**config.mk**
```make
export PLATFORM = asap7
export DESIGN_NAME = regfile_dumper_flat
export DESIGN_NICKNAME = d
export VERILOG_FILES = /design/src/rtl/regfile_dumper_if.sv /design/src/rtl/regfile_dumper.sv /design/src/flat_wrapper.sv
export SDC_FILE = /design/constraint.sdc
export NUM_CORES = 1
export LEC_CHECK = 0
export ABC_CLOCK_PERIOD_IN_PS = 450
export BUFFER_PORTS_ARGS = -buffer_cell BUFx2_ASAP7_75t_R
export CAP_MARGIN = 20
export CORE_MARGIN = 1.5
export CORE_UTILIZATION = 55
export CORNER = BC
export CTS_BUF_LIST = BUFx4_ASAP7_75t_R
export DETAILED_ROUTE_END_ITERATION = 10
export PLACE_DENSITY = 0.87
export SLEW_MARGIN = 20
export SYNTH_ARGS = -nofsm -noshare
export SYNTH_HDL_FRONTEND = slang
export SYNTH_SLANG_ARGS = --single-unit
```
**constraint.sdc**
```tcl
# times in ps, capacitances in fF
create_clock -name clk -period 450 [get_ports clk]
set_input_delay 67.5 -clock clk [delete_from_list [all_inputs] [get_ports clk]]
set_output_delay 67.5 -clock clk [all_outputs]
set_load 5 [all_outputs]
```
**src/rtl/regfile_dumper_if.sv**
```systemverilog
// Signal bundle between the regfile dump sequencer and its surroundings.
// The checksum member exists only when DUMP_CHECKSUM_EN is defined.
interface regfile_dumper_if #(
    parameter int ADDR_W = 5,
    parameter int DATA_W = 32
);
    logic              start;
    logic              abort;
    logic [ADDR_W-1:0] first_addr;
    logic [ADDR_W-1:0] last_addr;
    logic [ADDR_W-1:0] raddr;
    logic [DATA_W-1:0] rdata;
    logic              out_valid;
    logic              out_ready;
    logic [DATA_W-1:0] out_data;
    logic [ADDR_W-1:0] out_addr;
    logic              busy;
    logic              done;
`ifdef DUMP_CHECKSUM_EN
    logic [DATA_W-1:0] checksum;

    modport master (
        input  start, abort, first_addr, last_addr, rdata, out_ready,
        output raddr, out_valid, out_data, out_addr, busy, done, checksum
    );
    modport slave (
        output start, abort, first_addr, last_addr, rdata, out_ready,
        input  raddr, out_valid, out_data, out_addr, busy, done, checksum
    );
`else
    modport master (
        input  start, abort, first_addr, last_addr, rdata, out_ready,
        output raddr, out_valid, out_data, out_addr, busy, done
    );
    modport slave (
        output start, abort, first_addr, last_addr, rdata, out_ready,
        input  raddr, out_valid, out_data, out_addr, busy, done
    );
`endif
endinterface

```
**src/rtl/regfile_dumper.sv**
```systemverilog
// Walks a (possibly wrapping) regfile address range and streams each word out.
// Optional running sum of accepted words when DUMP_CHECKSUM_EN is defined.
module regfile_dumper #(
    parameter int ADDR_W = 5,
    parameter int DATA_W = 32
) (
    input logic             clk,
    input logic             rst,
    regfile_dumper_if.master bus
);

    typedef enum logic [1:0] {
        IDLE  = 2'd0,
        FETCH = 2'd1,
        SEND  = 2'd2,
        DONE  = 2'd3
    } state_t;

    state_t            state_reg, state_next;
    logic [ADDR_W-1:0] raddr_reg, raddr_next;
    logic [ADDR_W-1:0] last_reg, last_next;
    logic              out_valid_reg, out_valid_next;
    logic [DATA_W-1:0] out_data_reg, out_data_next;
    logic [ADDR_W-1:0] out_addr_reg, out_addr_next;
    logic              handshake;
`ifdef DUMP_CHECKSUM_EN
    logic [DATA_W-1:0] checksum_reg, checksum_next;
`endif

    assign handshake = out_valid_reg && bus.out_ready;

    always_comb begin
        state_next     = state_reg;
        raddr_next     = raddr_reg;
        last_next      = last_reg;
        out_valid_next = out_valid_reg;
        out_data_next  = out_data_reg;
        out_addr_next  = out_addr_reg;
`ifdef DUMP_CHECKSUM_EN
        checksum_next  = checksum_reg;
`endif
        // Abort wins over a same-edge handshake, so that word is never summed.
        if (bus.abort && state_reg != IDLE) begin
            state_next     = IDLE;
            out_valid_next = 1'b0;
        end else begin
            case (state_reg)
                IDLE: begin
                    out_valid_next = 1'b0;
                    if (bus.start) begin
                        last_next  = bus.last_addr;
                        raddr_next = bus.first_addr;
                        state_next = FETCH;
`ifdef DUMP_CHECKSUM_EN
                        checksum_next = '0;
`endif
                    end
                end
                FETCH: begin
                    out_data_next  = bus.rdata;
                    out_addr_next  = raddr_reg;
                    out_valid_next = 1'b1;
                    state_next     = SEND;
                end
                SEND: begin
                    if (handshake) begin
                        out_valid_next = 1'b0;
`ifdef DUMP_CHECKSUM_EN
                        checksum_next  = checksum_reg + out_data_reg;
`endif
                        if (out_addr_reg == last_reg) begin
                            state_next = DONE;
                        end else begin
                            raddr_next = raddr_reg + 1'b1;
                            state_next = FETCH;
                        end
                    end
                end
                DONE: begin
                    state_next = IDLE;
                end
                default: begin
                    state_next     = IDLE;
                    out_valid_next = 1'b0;
                end
            endcase
        end
    end

    always_ff @(posedge clk) begin
        if (rst) begin
            state_reg     <= IDLE;
            raddr_reg     <= '0;
            last_reg      <= '0;
            out_valid_reg <= 1'b0;
            out_data_reg  <= '0;
            out_addr_reg  <= '0;
`ifdef DUMP_CHECKSUM_EN
            checksum_reg  <= '0;
`endif
        end else begin
            state_reg     <= state_next;
            raddr_reg     <= raddr_next;
            last_reg      <= last_next;
            out_valid_reg <= out_valid_next;
            out_data_reg  <= out_data_next;
            out_addr_reg  <= out_addr_next;
`ifdef DUMP_CHECKSUM_EN
            checksum_reg  <= checksum_next;
`endif
        end
    end

    assign bus.raddr     = raddr_reg;
    assign bus.out_valid = out_valid_reg;
    assign bus.out_data  = out_data_reg;
    assign bus.out_addr  = out_addr_reg;
    assign bus.busy      = (state_reg == FETCH) || (state_reg == SEND);
    assign bus.done      = (state_reg == DONE);
`ifdef DUMP_CHECKSUM_EN
    assign bus.checksum  = checksum_reg;
`endif

endmodule

```
**src/flat_wrapper.sv**
```systemverilog
// flat-port wrapper written by rule: the top's interface ports become plain ports
module regfile_dumper_flat 
#(
    parameter int ADDR_W = 5,
    parameter int DATA_W = 32
)
  (clk, rst, bus_start, bus_abort, bus_first_addr, bus_last_addr, bus_rdata, bus_out_ready, bus_raddr, bus_out_valid, bus_out_data, bus_out_addr, bus_busy, bus_done);
  regfile_dumper_if #(.ADDR_W(ADDR_W), .DATA_W(DATA_W)) bus_i ();
  input logic clk;
  input logic rst;
  input wire logic [$bits(bus_i.start)-1:0] bus_start;
  input wire logic [$bits(bus_i.abort)-1:0] bus_abort;
  input wire logic [$bits(bus_i.first_addr)-1:0] bus_first_addr;
  input wire logic [$bits(bus_i.last_addr)-1:0] bus_last_addr;
  input wire logic [$bits(bus_i.rdata)-1:0] bus_rdata;
  input wire logic [$bits(bus_i.out_ready)-1:0] bus_out_ready;
  output wire logic [$bits(bus_i.raddr)-1:0] bus_raddr;
  output wire logic [$bits(bus_i.out_valid)-1:0] bus_out_valid;
  output wire logic [$bits(bus_i.out_data)-1:0] bus_out_data;
  output wire logic [$bits(bus_i.out_addr)-1:0] bus_out_addr;
  output wire logic [$bits(bus_i.busy)-1:0] bus_busy;
  output wire logic [$bits(bus_i.done)-1:0] bus_done;
  assign bus_i.start = bus_start;
  assign bus_i.abort = bus_abort;
  assign bus_i.first_addr = bus_first_addr;
  assign bus_i.last_addr = bus_last_addr;
  assign bus_i.rdata = bus_rdata;
  assign bus_i.out_ready = bus_out_ready;
  assign bus_raddr = bus_i.raddr;
  assign bus_out_valid = bus_i.out_valid;
  assign bus_out_data = bus_i.out_data;
  assign bus_out_addr = bus_i.out_addr;
  assign bus_busy = bus_i.busy;
  assign bus_done = bus_i.done;
  regfile_dumper #(.ADDR_W(ADDR_W), .DATA_W(DATA_W)) u_core (.clk(clk), .rst(rst), .bus(bus_i));
endmodule
```
After elaboration in Yosys (flattened, before gate mapping)
Index checks and enable logic that the tools add are counted.
{"block": "totals", "regBits": 50, "n_memories": 0, "inputBits": 47, "rom_bits": 0, "mem_bits_rw": 0, "latchBits": 0, "wordCells": 38, "out_inout_bits": 45}
{"block": "op_classes", "n_reduce_logical": 13, "shifts": 0, "n_addsub": 1, "eq_ne": 7, "mul": 0, "n_mux": 10, "n_bitwise": 1, "div_mod_pow": 0, "order_cmp": 0}
{"operator": "5-bit two-way mux", "n": 3}
{"operator": "5-bit case mux with 2 select lines", "n": 1}
{"operator": "2-bit case mux with 4 select lines", "n": 1}
{"operator": "2-bit two-way mux", "n": 3}
{"operator": "2-bit AND reduction", "n": 3}
{"operator": "5-bit by 1-bit adder with 5-bit output (second input constant)", "n": 1}
{"operator": "5-bit == test", "n": 1}
{"operator": "5-bit AND reduction", "n": 1}
{"operator": "2-bit == test (second input constant)", "n": 2}
{"operator": "2-bit inequality test (second input constant)", "n": 2}
{"operator": "2-bit nonzero test", "n": 2}
{"operator": "1-bit case mux with 3 select lines", "n": 1}
{"operator": "3-bit AND reduction", "n": 1}
{"operator": "3-bit nonzero test", "n": 1}
{"operator": "2-bit by 1-bit == test with 1-bit output (second input constant)", "n": 1}
{"operator": "1-bit logical AND", "n": 2}
{"operator": "2-bit logical NOT", "n": 1}
{"operator": "2-bit by 1-bit inequality test with 1-bit output (second input constant)", "n": 1}
{"operator": "2-bit OR reduction", "n": 1}
{"operator": "1-bit logical OR", "n": 1}
{"operator": "1-bit two-way mux", "n": 1}
{"operator": "1-bit inverter", "n": 1}

Logic depth before layout (Yosys ltp)
Gate-level depths: netlist of the first run.
{"block": "logic_depth", "depth_word": 4, "depth_mapped": 7, "depth_no_buf": 5}

Worst setup path before layout of the first run
OpenSTA, ideal clock, no wires.
{"block": "synth_path", "kind": "in2reg", "start": "input port bus_abort", "end": "register u_core.raddr_reg[0], in the netlist u_core.bus.raddr[0]", "t_arrival_ps": 177.1, "cell_stages": 6, "n_path_buf": 1, "required_time_ps": 436.0, "path_slack_ps": 258.9, "setup_ps": 14.0, "path_cell_list": "NOR2x1 -> AO32x1 -> OA211x2 -> BUFx6f -> OA211x2 -> AOI211x1"}
{"block": "synth_between", "elab_chain_len": 3}
{"element": "start: declaration", "line": "flat_wrapper.sv:12", "source": "input wire logic [$bits(bus_i.abort)-1:0] bus_abort;"}
{"element": "1-bit logical AND", "line": "regfile_dumper.sv:43", "source": "if (bus.abort && state_reg != IDLE) begin"}
{"element": "1-bit inverter (no source line)"}
{"element": "5-bit AND reduction (no source line)"}
{"element": "end signal: assignment", "line": "regfile_dumper.sv:103", "source": "raddr_reg <= raddr_next;"}
{"element": "end: declaration", "line": "regfile_dumper.sv:20", "source": "logic [ADDR_W-1:0] raddr_reg, raddr_next;"}
No other way between the ends.
A chain may end at the register's enable or synchronous reset.

Worst setup path in the final report of the first run
{"block": "layout_path", "start": "register u_core.state_reg[1]", "end": "register u_core.out_data_reg[26], in the netlist u_core.bus.out_data[26]"}
{"block": "layout_between", "elab_chain_len": 4, "elab_cells_between_ends": 5, "classes_between": "eq/ne (1); bitwise (1); reduce/logical (3)"}
{"element": "start: declaration", "line": "regfile_dumper.sv:19", "source": "state_t state_reg, state_next;"}
{"element": "start signal: assignment", "line": "regfile_dumper.sv:102", "source": "state_reg <= state_next;"}
{"element": "2-bit nonzero test", "line": "regfile_dumper.sv:43"}
{"element": "1-bit logical AND", "line": "regfile_dumper.sv:43"}
{"element": "1-bit inverter (no source line)"}
{"element": "2-bit AND reduction (no source line) (*)"}
{"element": "end signal: assignment", "line": "regfile_dumper.sv:106", "source": "out_data_reg <= out_data_next;"}
{"element": "end: declaration", "line": "regfile_dumper.sv:23", "source": "logic [DATA_W-1:0] out_data_reg, out_data_next;"}
Every way passes the cells marked *; elsewhere a longest branch is shown, timed or not.

==> results of run 1 <==
==> metal layers <==
layer  global-route usage, %  part of all wire (%)  vias to the layer above
M1                         -                     -                      986
M2                     17.72                    42                     1245
M3                     12.37                    40                      187
M4                     2.439                    10                       49
M5                     3.602                   7.3                        0
M6                         0                     0                        0
M7                         0                     0                        -
==> worst paths after layout <==
check	from	to	slack, ps
worst min-delay path	bus_abort	u_core.state_reg[1]	34
worst min register to register	u_core.bus.raddr[0]	u_core.bus.raddr[0]	47
worst max register to register	u_core.state_reg[1]	u_core.bus.out_data[26]	195
worst max-delay path	u_core.state_reg[1]	u_core.bus.out_data[26]	195
==> cell usage in the layout, fill, tap and decap left out, drive strengths merged, types with 3 or more instances in the layout <==
cell     n
AND2     4
AO21     5
AO32     3
BUF     97
DFFHQN  50
INV     51
NAND2   17
NOR2     6
OA211   44
OAI21    3
OR2     32
OR3      4
XOR2     3
==> power by group through the flow <==
stage | Sequential, mW | Combinational (mW) | Clock (mW)
2_1_floorplan | 0.192 | 0.0545 | 0
3_3_place_gp | 0.193 | 0.0724 | 0
3_5_place_dp | 0.193 | 0.0730 | 0
4_1_cts | 0.187 | 0.0732 | 0.0914
5_1_grt | 0.187 | 0.0760 | 0.0957
6_report | 0.186 | 0.0728 | 0.0903
==> cell usage after synthesis, drive strengths merged, types with 3 or more instances <==
| master | number |
|---|---|
| INV | 49 |
| XOR2 | 3 |
| OR2 | 32 |
| NAND2 | 17 |
| OR3 | 4 |
| BUF | 16 |
| AND2 | 4 |
| AO21 | 5 |
| AO32 | 3 |
| OA211 | 44 |
| OAI21 | 3 |
| NOR2 | 6 |
| DFFHQN | 50 |
==> critical path, stage by stage (launching register included) <==
cell	delay [ps]
DFFHQNx1	66
INVx5	13
OR3x1	89
OR2x2	40
OA211x2	26
==> metrics by stage <==
stage / cells / util (%)
final: 391 / 69.29
after global routing: 391 / 69.29
after CTS: 391 / 69.29
after detailed placement: 383 / 67.96
after global placement: 383 / 67.96
after floorplan: 252 / -
==> logic make-up (layout without fill, tap and decap cells) <==
kind of cell / count (synthesis) / count (layout) / share of synthesized area, %
flops: 50 / 50 / 44.70
xor+xnor: 5 / 5 / 2.503
compound gates: 62 / 62 / 22.08
simple gates: 70 / 70 / 19.31
buf+inv: 65 / 148 / 11.40
==> cell type report <==
cell class | instances | area [um^2]
Clock inverter | 2 | 0.1604
Multi-Input combinational cell | 137 | 14.32
Tap cell | 56 | 1.633
Sequential cell | 50 | 14.58
Inverter | 49 | 2.231
Fill cell | 326 | 17.80
Timing Repair Buffer | 91 | 6.634
Clock buffer | 6 | 0.6124
==> results.toml, run 1 <==
[status]
status = "finished, final reports clean"

[timing]
maxSlewViolCount = 0
skew_ps = 3.162
tns_ps = 0
worst_slack_ps = 195.3
hold_ws_ps = 34.07
fmax_mhz = 3926
relSlewSlack_pct = 33.60
period_minus_slack_ps = 254.7
final_hold_viol_count = 0
tightest_slew_ps = 212.5
setup_viol = 0
period_share_pct = 56.61
rsz0062_at_grt = "false"

[drt]
drc_errors = 0
wl_um = 687
vias_per_cell = 6.309
drtIter0Drc = 38
num_vias = 2467
drtPass1Iterations = 2
wl_m3_um = 278
drtAntennaViolNets = 0
wl_m4_um = 71
wire_per_inst_um = 1.757
wirelength_m2_um = 286

[die]
start_util_pct = 56.26
core-area_um2 = 57.97
num_io_pins = 92
die_height_um = 10.70
die_area_um2 = 114.5
die_x_um = 10.70
rows = 28

[synthesis]
ys.flop_type = "DFFHQNx1"
yosys_warnings = 1
syn_inst = 252
syn_area_per_cell_um2 = 0.1294
synth.top_cells.by_area = "DFFHQNx1 (45%), OA211x2 (16%), OR2x2 (8.6%)"
yosysTopAreaCell = "DFFHQNx1"
syn-cell-area_um2 = 32.62
ys_async_sr_fraction_pct = 0
ys_seq_area_share_pct = 44.70
yosysUniqueCellTypes = 29
synth_top_area_share_pct = 44.70
synth_nets = 299
ys_seq_elements = 50

[cts]
clockBufferDepth = 2
hold_buffers = 0
cts_tree = "built"
cts_setup_buffers = 0
cts_made_buffers = 5
insertion_delay_ps = 44
ctsRootBufferMaster = "BUFx4"
cts_resized = 0
clock_sinks = 50
clkTransAtPathRegs_ps = 22
h-tree-depth = 2

[power_and_ir_drop]
peakVddDrop_uv = 1973
clockPowerShare_pct = 25.8
switching_share_pct = 28.63
combPwrFrac_pct = 20.8
power.leakage_nw = 26.03
power.switching_mw = 0.1001
power.total_mw = 0.3496
power_density_mw_per_mm2 = 8703
p_int_mw = 0.2495
power.share.sequential_pct = 53.3

[global_routing]
grt.overflow.total = 0
grt_pass1_wl_um = 1075
grt_pass1_vias = 2320
track_usage_pct = 7.328
grt_max_degree = 47

[placement]
numPortBuffers = 91
placed_cell_area_um2 = 39.40
gp_congestion = 0.5035
dp_slack_ps = 188.7
hpwl_um = 522.1

[worst_setup_path]
cp_max_fo = 42
ff2ff_path_depth = 4
start_kind = "flip-flop"
arrival_ps = 296
cp.required_ps = 492
crit_path_end_kind = "flip-flop"
critPathKind = "reg -> reg"

[hold_path]
hold_depth = 2
hold_class = "in -> reg"

[cells_and_area]
final_net_count = 381
design_area_um2 = 40.17
area_growth_pct = 23.16
n_antenna_cell = 0
largest_register_ffs = 32
drive_gt1_share_pct = 56.12

[run]
max_cap_violations = 0
(Power assumes the default switching activity.)
==> inputs of run 2 (changes only) <==
--- a/config.mk
+++ b/config.mk
@@ -5,15 +5,15 @@
 export SDC_FILE = /design/constraint.sdc
 export NUM_CORES = 1
 export LEC_CHECK = 0
-export ABC_CLOCK_PERIOD_IN_PS = 450
+export ABC_CLOCK_PERIOD_IN_PS = 240
 export BUFFER_PORTS_ARGS = -buffer_cell BUFx2_ASAP7_75t_R
 export CAP_MARGIN = 20
 export CORE_MARGIN = 1.5
-export CORE_UTILIZATION = 55
+export CORE_UTILIZATION = 52
 export CORNER = BC
 export CTS_BUF_LIST = BUFx4_ASAP7_75t_R
 export DETAILED_ROUTE_END_ITERATION = 10
-export PLACE_DENSITY = 0.87
+export PLACE_DENSITY = 0.83
 export SLEW_MARGIN = 20
 export SYNTH_ARGS = -nofsm -noshare
 export SYNTH_HDL_FRONTEND = slang
==> constraint.sdc (replaced) <==
# times in ps, capacitances in fF
create_clock -name clk -period 240 [get_ports clk]
set_input_delay 36 -clock clk [delete_from_list [all_inputs] [get_ports clk]]
set_output_delay 36 -clock clk [all_outputs]
set_load 5 [all_outputs]
==> run 2 against run 1 <==
Net effect: clock skew is 0.16 ps higher; global-route usage is 0.24 points lower; final area is 0.87% higher; combinational power is 90% higher; sequential share of layout area is 0.31 points lower; worst hold slack worse by 31 ps; sequential cell count stayed put.
==> results.toml, run 2 (synthesized netlist as in run 1, its figures left out) <==
[status]
status = "finished, final reports clean"

[worst_setup_path]
reg2reg_to = "u_core.bus.raddr[0]"
arrival_ps = 185
crit_path_end_kind = "output pin"
start_kind = "flip-flop"
startpoint = "u_core.state_reg[1]"
cp_cell_sequence = "INVx5, NAND2x1, NAND2x1, BUFx2"
crit_path_end = "bus_busy"
slowest_stage = "DFFHQNx1"
ff2ff_path_depth = 5
cp.required_ps = 204
reg2reg_slack_ps = 33
r2r_start = "u_core.state_reg[1]"
path_common_cell = "NAND2x1"
cp_max_fo = 8
critPathKind = "reg -> out"
cp_slowest_stage_delay_ps = 64

[cts]
clock_sinks = 50
cts_setup_buffers = 0
cts_resized = 0
cts_tree = "built"
cts_made_buffers = 5
clkTransAtPathRegs_ps = 23
ctsRootBufferMaster = "BUFx4"
hold_buffers = 0
clockBufferDepth = 2
insertion_delay_ps = 44
h-tree-depth = 2

[run]
max_cap_violations = 0

[power_and_ir_drop]
power.switching_mw = 0.1883
power.leakage_nw = 26.49
p_int_mw = 0.4578
power_density_mw_per_mm2 = 15950
clockPowerShare_pct = 24.7
power.total_mw = 0.6461
power.share.sequential_pct = 53.9
peakVddDrop_uv = 3562
switching_share_pct = 29.14
combPwrFrac_pct = 21.3

[cells_and_area]
largest_register_ffs = 32
area_growth_pct = 24.23
final_common_cell = "BUFx2"
n_antenna_cell = 0
drive_gt1_share_pct = 56.64
n_fill_cell = 367
fin_util_pct = 67.98
stdcell_count = 395
final_net_count = 386
layout_common_cells = "BUFx2 (91), DFFHQNx1 (50), INVx1 (47)"

[drt]
wl_um = 698
drtIter0Drc = 64
drc_errors = 0
wire_per_inst_um = 1.767
drtAntennaViolNets = 0
vias_per_cell = 6.415
drtPass1Iterations = 2
num_vias = 2534

[die]
die_x_um = 10.92
die_area_um2 = 119.2
die_height_um = 10.92
start_util_pct = 54.72
num_io_pins = 92
rows = 28
core-area_um2 = 59.60

[global_routing]
grt_max_degree = 42
track_usage_pct = 7.088
grt_pass1_vias = 2254
grt.overflow.total = 0
grt_pass1_wl_um = 1114

[placement]
hpwl_um = 523.6
numPortBuffers = 91
dp_cells = 388
gp_congestion = 0.5343

[timing]
maxSlewViolCount = 0
rsz0062_at_grt = "false"
fmax_mhz = 4531
relSlewSlack_pct = 77.79
tns_ps = 0
period_share_pct = 91.96
hold_ws_ps = 3.080
period_minus_slack_ps = 220.7
tightest_slew_ps = 71.08
skew_ps = 3.318
final_hold_viol_count = 0
setup_viol = 0

[hold_path]
hold_class = "in -> reg"
## run 2: final cells by class
cell class	count	area (um^2)	share of cell area (%)
Clock buffer	5	0.5103	1.259
Clock inverter	2	0.1750	0.4318
Inverter	49	2.231	5.506
Multi-Input combinational cell	137	14.32	35.34
Sequential cell	50	14.58	35.98
Tap cell	56	1.633	4.030
Timing Repair Buffer	96	7.071	17.45
## run 2: worst min path at each step
stage | from | end | slack [ps] | cells after the start
after floorplan | bus_abort | u_core.state_reg[1] | 32 | 1
after global placement | u_core.bus.raddr[0] | u_core.bus.raddr[0] | 46 | 1
after detailed placement | u_core.bus.raddr[0] | u_core.bus.raddr[0] | 47 | 1
after CTS | bus_abort | u_core.state_reg[1] | 3 | 2
after global routing | bus_abort | u_core.state_reg[1] | 3 | 2
final | bus_abort | u_core.state_reg[1] | 3 | 2
## run 2: per-stage QoR
stage | instance area (um^2) | setup slack, ps
3_3_place_gp | 39.83 | 39.06
5_1_grt | 40.52 | 14.33
3_5_place_dp | 39.83 | 37.53
6_report | 40.52 | 19.29
2_1_floorplan | 32.62 | 51.30
4_1_cts | 40.52 | 21.68
## run 2: power by group through the flow
| stage | logic (mW) | registers (mW) | clock network [mW] |
|---|---|---|---|
| 3_5_place_dp | 0.138 | 0.361 | 0 |
| 6_report | 0.138 | 0.349 | 0.160 |
| 5_1_grt | 0.143 | 0.350 | 0.171 |
| 3_3_place_gp | 0.137 | 0.361 | 0 |
| 4_1_cts | 0.138 | 0.349 | 0.161 |
| 2_1_floorplan | 0.102 | 0.359 | 0 |
## run 2: critical path: cells and delay by family (launching register included)
kind,cells,cell delay [ps]
buffers and inverters,2,38
DFF,1,64
and+or+nand+nor,2,36
## run 2: metal layers
metal	wire (um)	up-vias	GRT usage (%)	part of all wire, %
M4	83	44	2.959	12
M6	0	0	0	0
M1	-	996	-	-
M5	32	0	2.781	4.6
M2	303	1291	17.78	43
M3	279	203	11.47	40
M7	0	-	0	0
==> inputs of run 3 (changes only) <==
--- a/config.mk
+++ b/config.mk
@@ -13,7 +13,7 @@
 export CORNER = BC
 export CTS_BUF_LIST = BUFx4_ASAP7_75t_R
 export DETAILED_ROUTE_END_ITERATION = 10
-export PLACE_DENSITY = 0.83
+export PLACE_DENSITY = 0.94
 export SLEW_MARGIN = 20
 export SYNTH_ARGS = -nofsm -noshare
 export SYNTH_HDL_FRONTEND = slang
==> run 3 against run 2 <==
Net effect: via count shrank 0.20%; setup slack gained 1.7 ps; register-to-register slack is essentially flat; first-iteration DRC count grew 34%; core utilization grew 0.24 points; critical path depth is the same; wire length grew 3.3%; die area is the same; sequential cell count is the same; non-clock buffer count grew 1; clock-buffer cell count is the same; largest cell class unchanged.
==> results.toml, run 3 (synthesized netlist as in run 1, its figures left out) <==
[cells_and_area]
layout_common_cells = "BUFx2 (91), DFFHQNx1 (50), INVx1 (47)"
drive_gt1_share_pct = 56.76
area_growth_pct = 24.68
multi_input_area_um2 = 14.32
seqCellArea_um2 = 14.58
largest_register_ffs = 32
final_net_count = 387
n_antenna_cell = 0
n_fill_cell = 320
fin_util_pct = 68.22
final_common_cell = "BUFx2"
stdcell_count = 396

[timing]
period_share_pct = 91.27
final_hold_viol_count = 0
hold_ws_ps = 4.294
tns_ps = 0
maxSlewViolCount = 0
relSlewSlack_pct = 79.41
rsz0062_at_grt = "false"
tightest_slew_ps = 65.89
fmax_mhz = 4565
setup_viol = 0
skew_ps = 3.799
period_minus_slack_ps = 219.0

[placement]
gp_congestion = 0.5070
dp_cells = 389
numPortBuffers = 91
hpwl_um = 580.2

[global_routing]
track_usage_pct = 7.308
grt_pass1_vias = 2415
grt_max_degree = 37
grt.overflow.total = 0
grt_pass1_wl_um = 1153

[power_and_ir_drop]
p_int_mw = 0.4582
power.switching_mw = 0.1885
clockPowerShare_pct = 24.7
power.share.sequential_pct = 53.9
power_density_mw_per_mm2 = 15900
combPwrFrac_pct = 21.4
power.leakage_nw = 26.71
peakVddDrop_uv = 3449
switching_share_pct = 29.15

[status]
status = "finished, final reports clean"

[worst_setup_path]
crit_path_end = "bus_busy"
ff2ff_path_depth = 5
cp_max_fo = 8
reg2reg_to = "u_core.bus.raddr[0]"
critPathKind = "reg -> out"
cp.required_ps = 204
startpoint = "u_core.state_reg[1]"
start_kind = "flip-flop"
r2r_start = "u_core.state_reg[1]"
crit_path_end_kind = "output pin"
reg2reg_slack_ps = 33
arrival_ps = 183

[cts]
hold_buffers = 0
clockBufferDepth = 2
ctsRootBufferMaster = "BUFx4"
h-tree-depth = 2
cts_resized = 0
clkTransAtPathRegs_ps = 21
cts_tree = "built"
cts_setup_buffers = 0
clock_sinks = 50
cts_made_buffers = 5
insertion_delay_ps = 45

[drt]
vias_per_cell = 6.386
drtAntennaViolNets = 0
wl_um = 721
wire_per_inst_um = 1.821
drtIter0Drc = 86
drtPass1Iterations = 2
num_vias = 2529
drc_errors = 0

[hold_path]
hold_class = "in -> reg"
hold_depth = 2

[die]
rows = 28
num_io_pins = 92
core-area_um2 = 59.60
die_x_um = 10.92
die_height_um = 10.92
die_area_um2 = 119.2
start_util_pct = 54.72

[run]
max_cap_violations = 0
## run 3: routing by layer
layer,GRT usage (%),wire length [um],vias to the layer above
M7,0,0,-
M5,2.952,41,0
M2,16.60,287,1303
M4,3.191,83,45
M1,-,-,997
M6,0,0,0
M3,13.13,307,184
## run 3: power by group through the flow
stage          combinational, mW  clock, mW  sequential, mW
4_1_cts                    0.139      0.162           0.349
6_report                   0.138      0.160           0.349
2_1_floorplan              0.102          0           0.359
3_5_place_dp               0.139          0           0.361
5_1_grt                    0.144      0.168           0.350
3_3_place_gp               0.137          0           0.361
## run 3: area by class of cell
| cell class | count | area share [%] |
|---|---|---|
| Clock buffer | 5 | 1.255 |
| Inverter | 49 | 5.486 |
| Multi-Input combinational cell | 137 | 35.21 |
| Timing Repair Buffer | 97 | 17.75 |
| Clock inverter | 2 | 0.4303 |
| Sequential cell | 50 | 35.86 |
| Tap cell | 56 | 4.016 |
## run 3: stage by stage
stage	power [mW]	setup slack, ps	area (um^2)
detailed placement	0.5000	36.08	39.98
finish	0.6467	20.95	40.66
CTS	0.6501	22.13	40.66
global route	0.6622	14.85	40.66
floorplan	0.4613	51.30	32.62
global placement	0.4983	40.18	39.98
## run 3: how the worst min path moves through the flow
stage / from / slack [ps] / endpoint
after floorplan: bus_abort / 32 / u_core.state_reg[1]
after global placement: u_core.bus.raddr[0] / 46 / u_core.bus.raddr[0]
after detailed placement: u_core.bus.raddr[0] / 47 / u_core.bus.raddr[0]
after CTS: bus_abort / 4 / u_core.state_reg[1]
after global routing: bus_abort / 4 / u_core.state_reg[1]
final: bus_abort / 4 / u_core.state_reg[1]
## run 3: critical path, stage by stage, from the launching register on
cell      delay (ps)
DFFHQNx1          65
INVx5             16
NAND2x1           21
NAND2x1           15
BUFx2             21
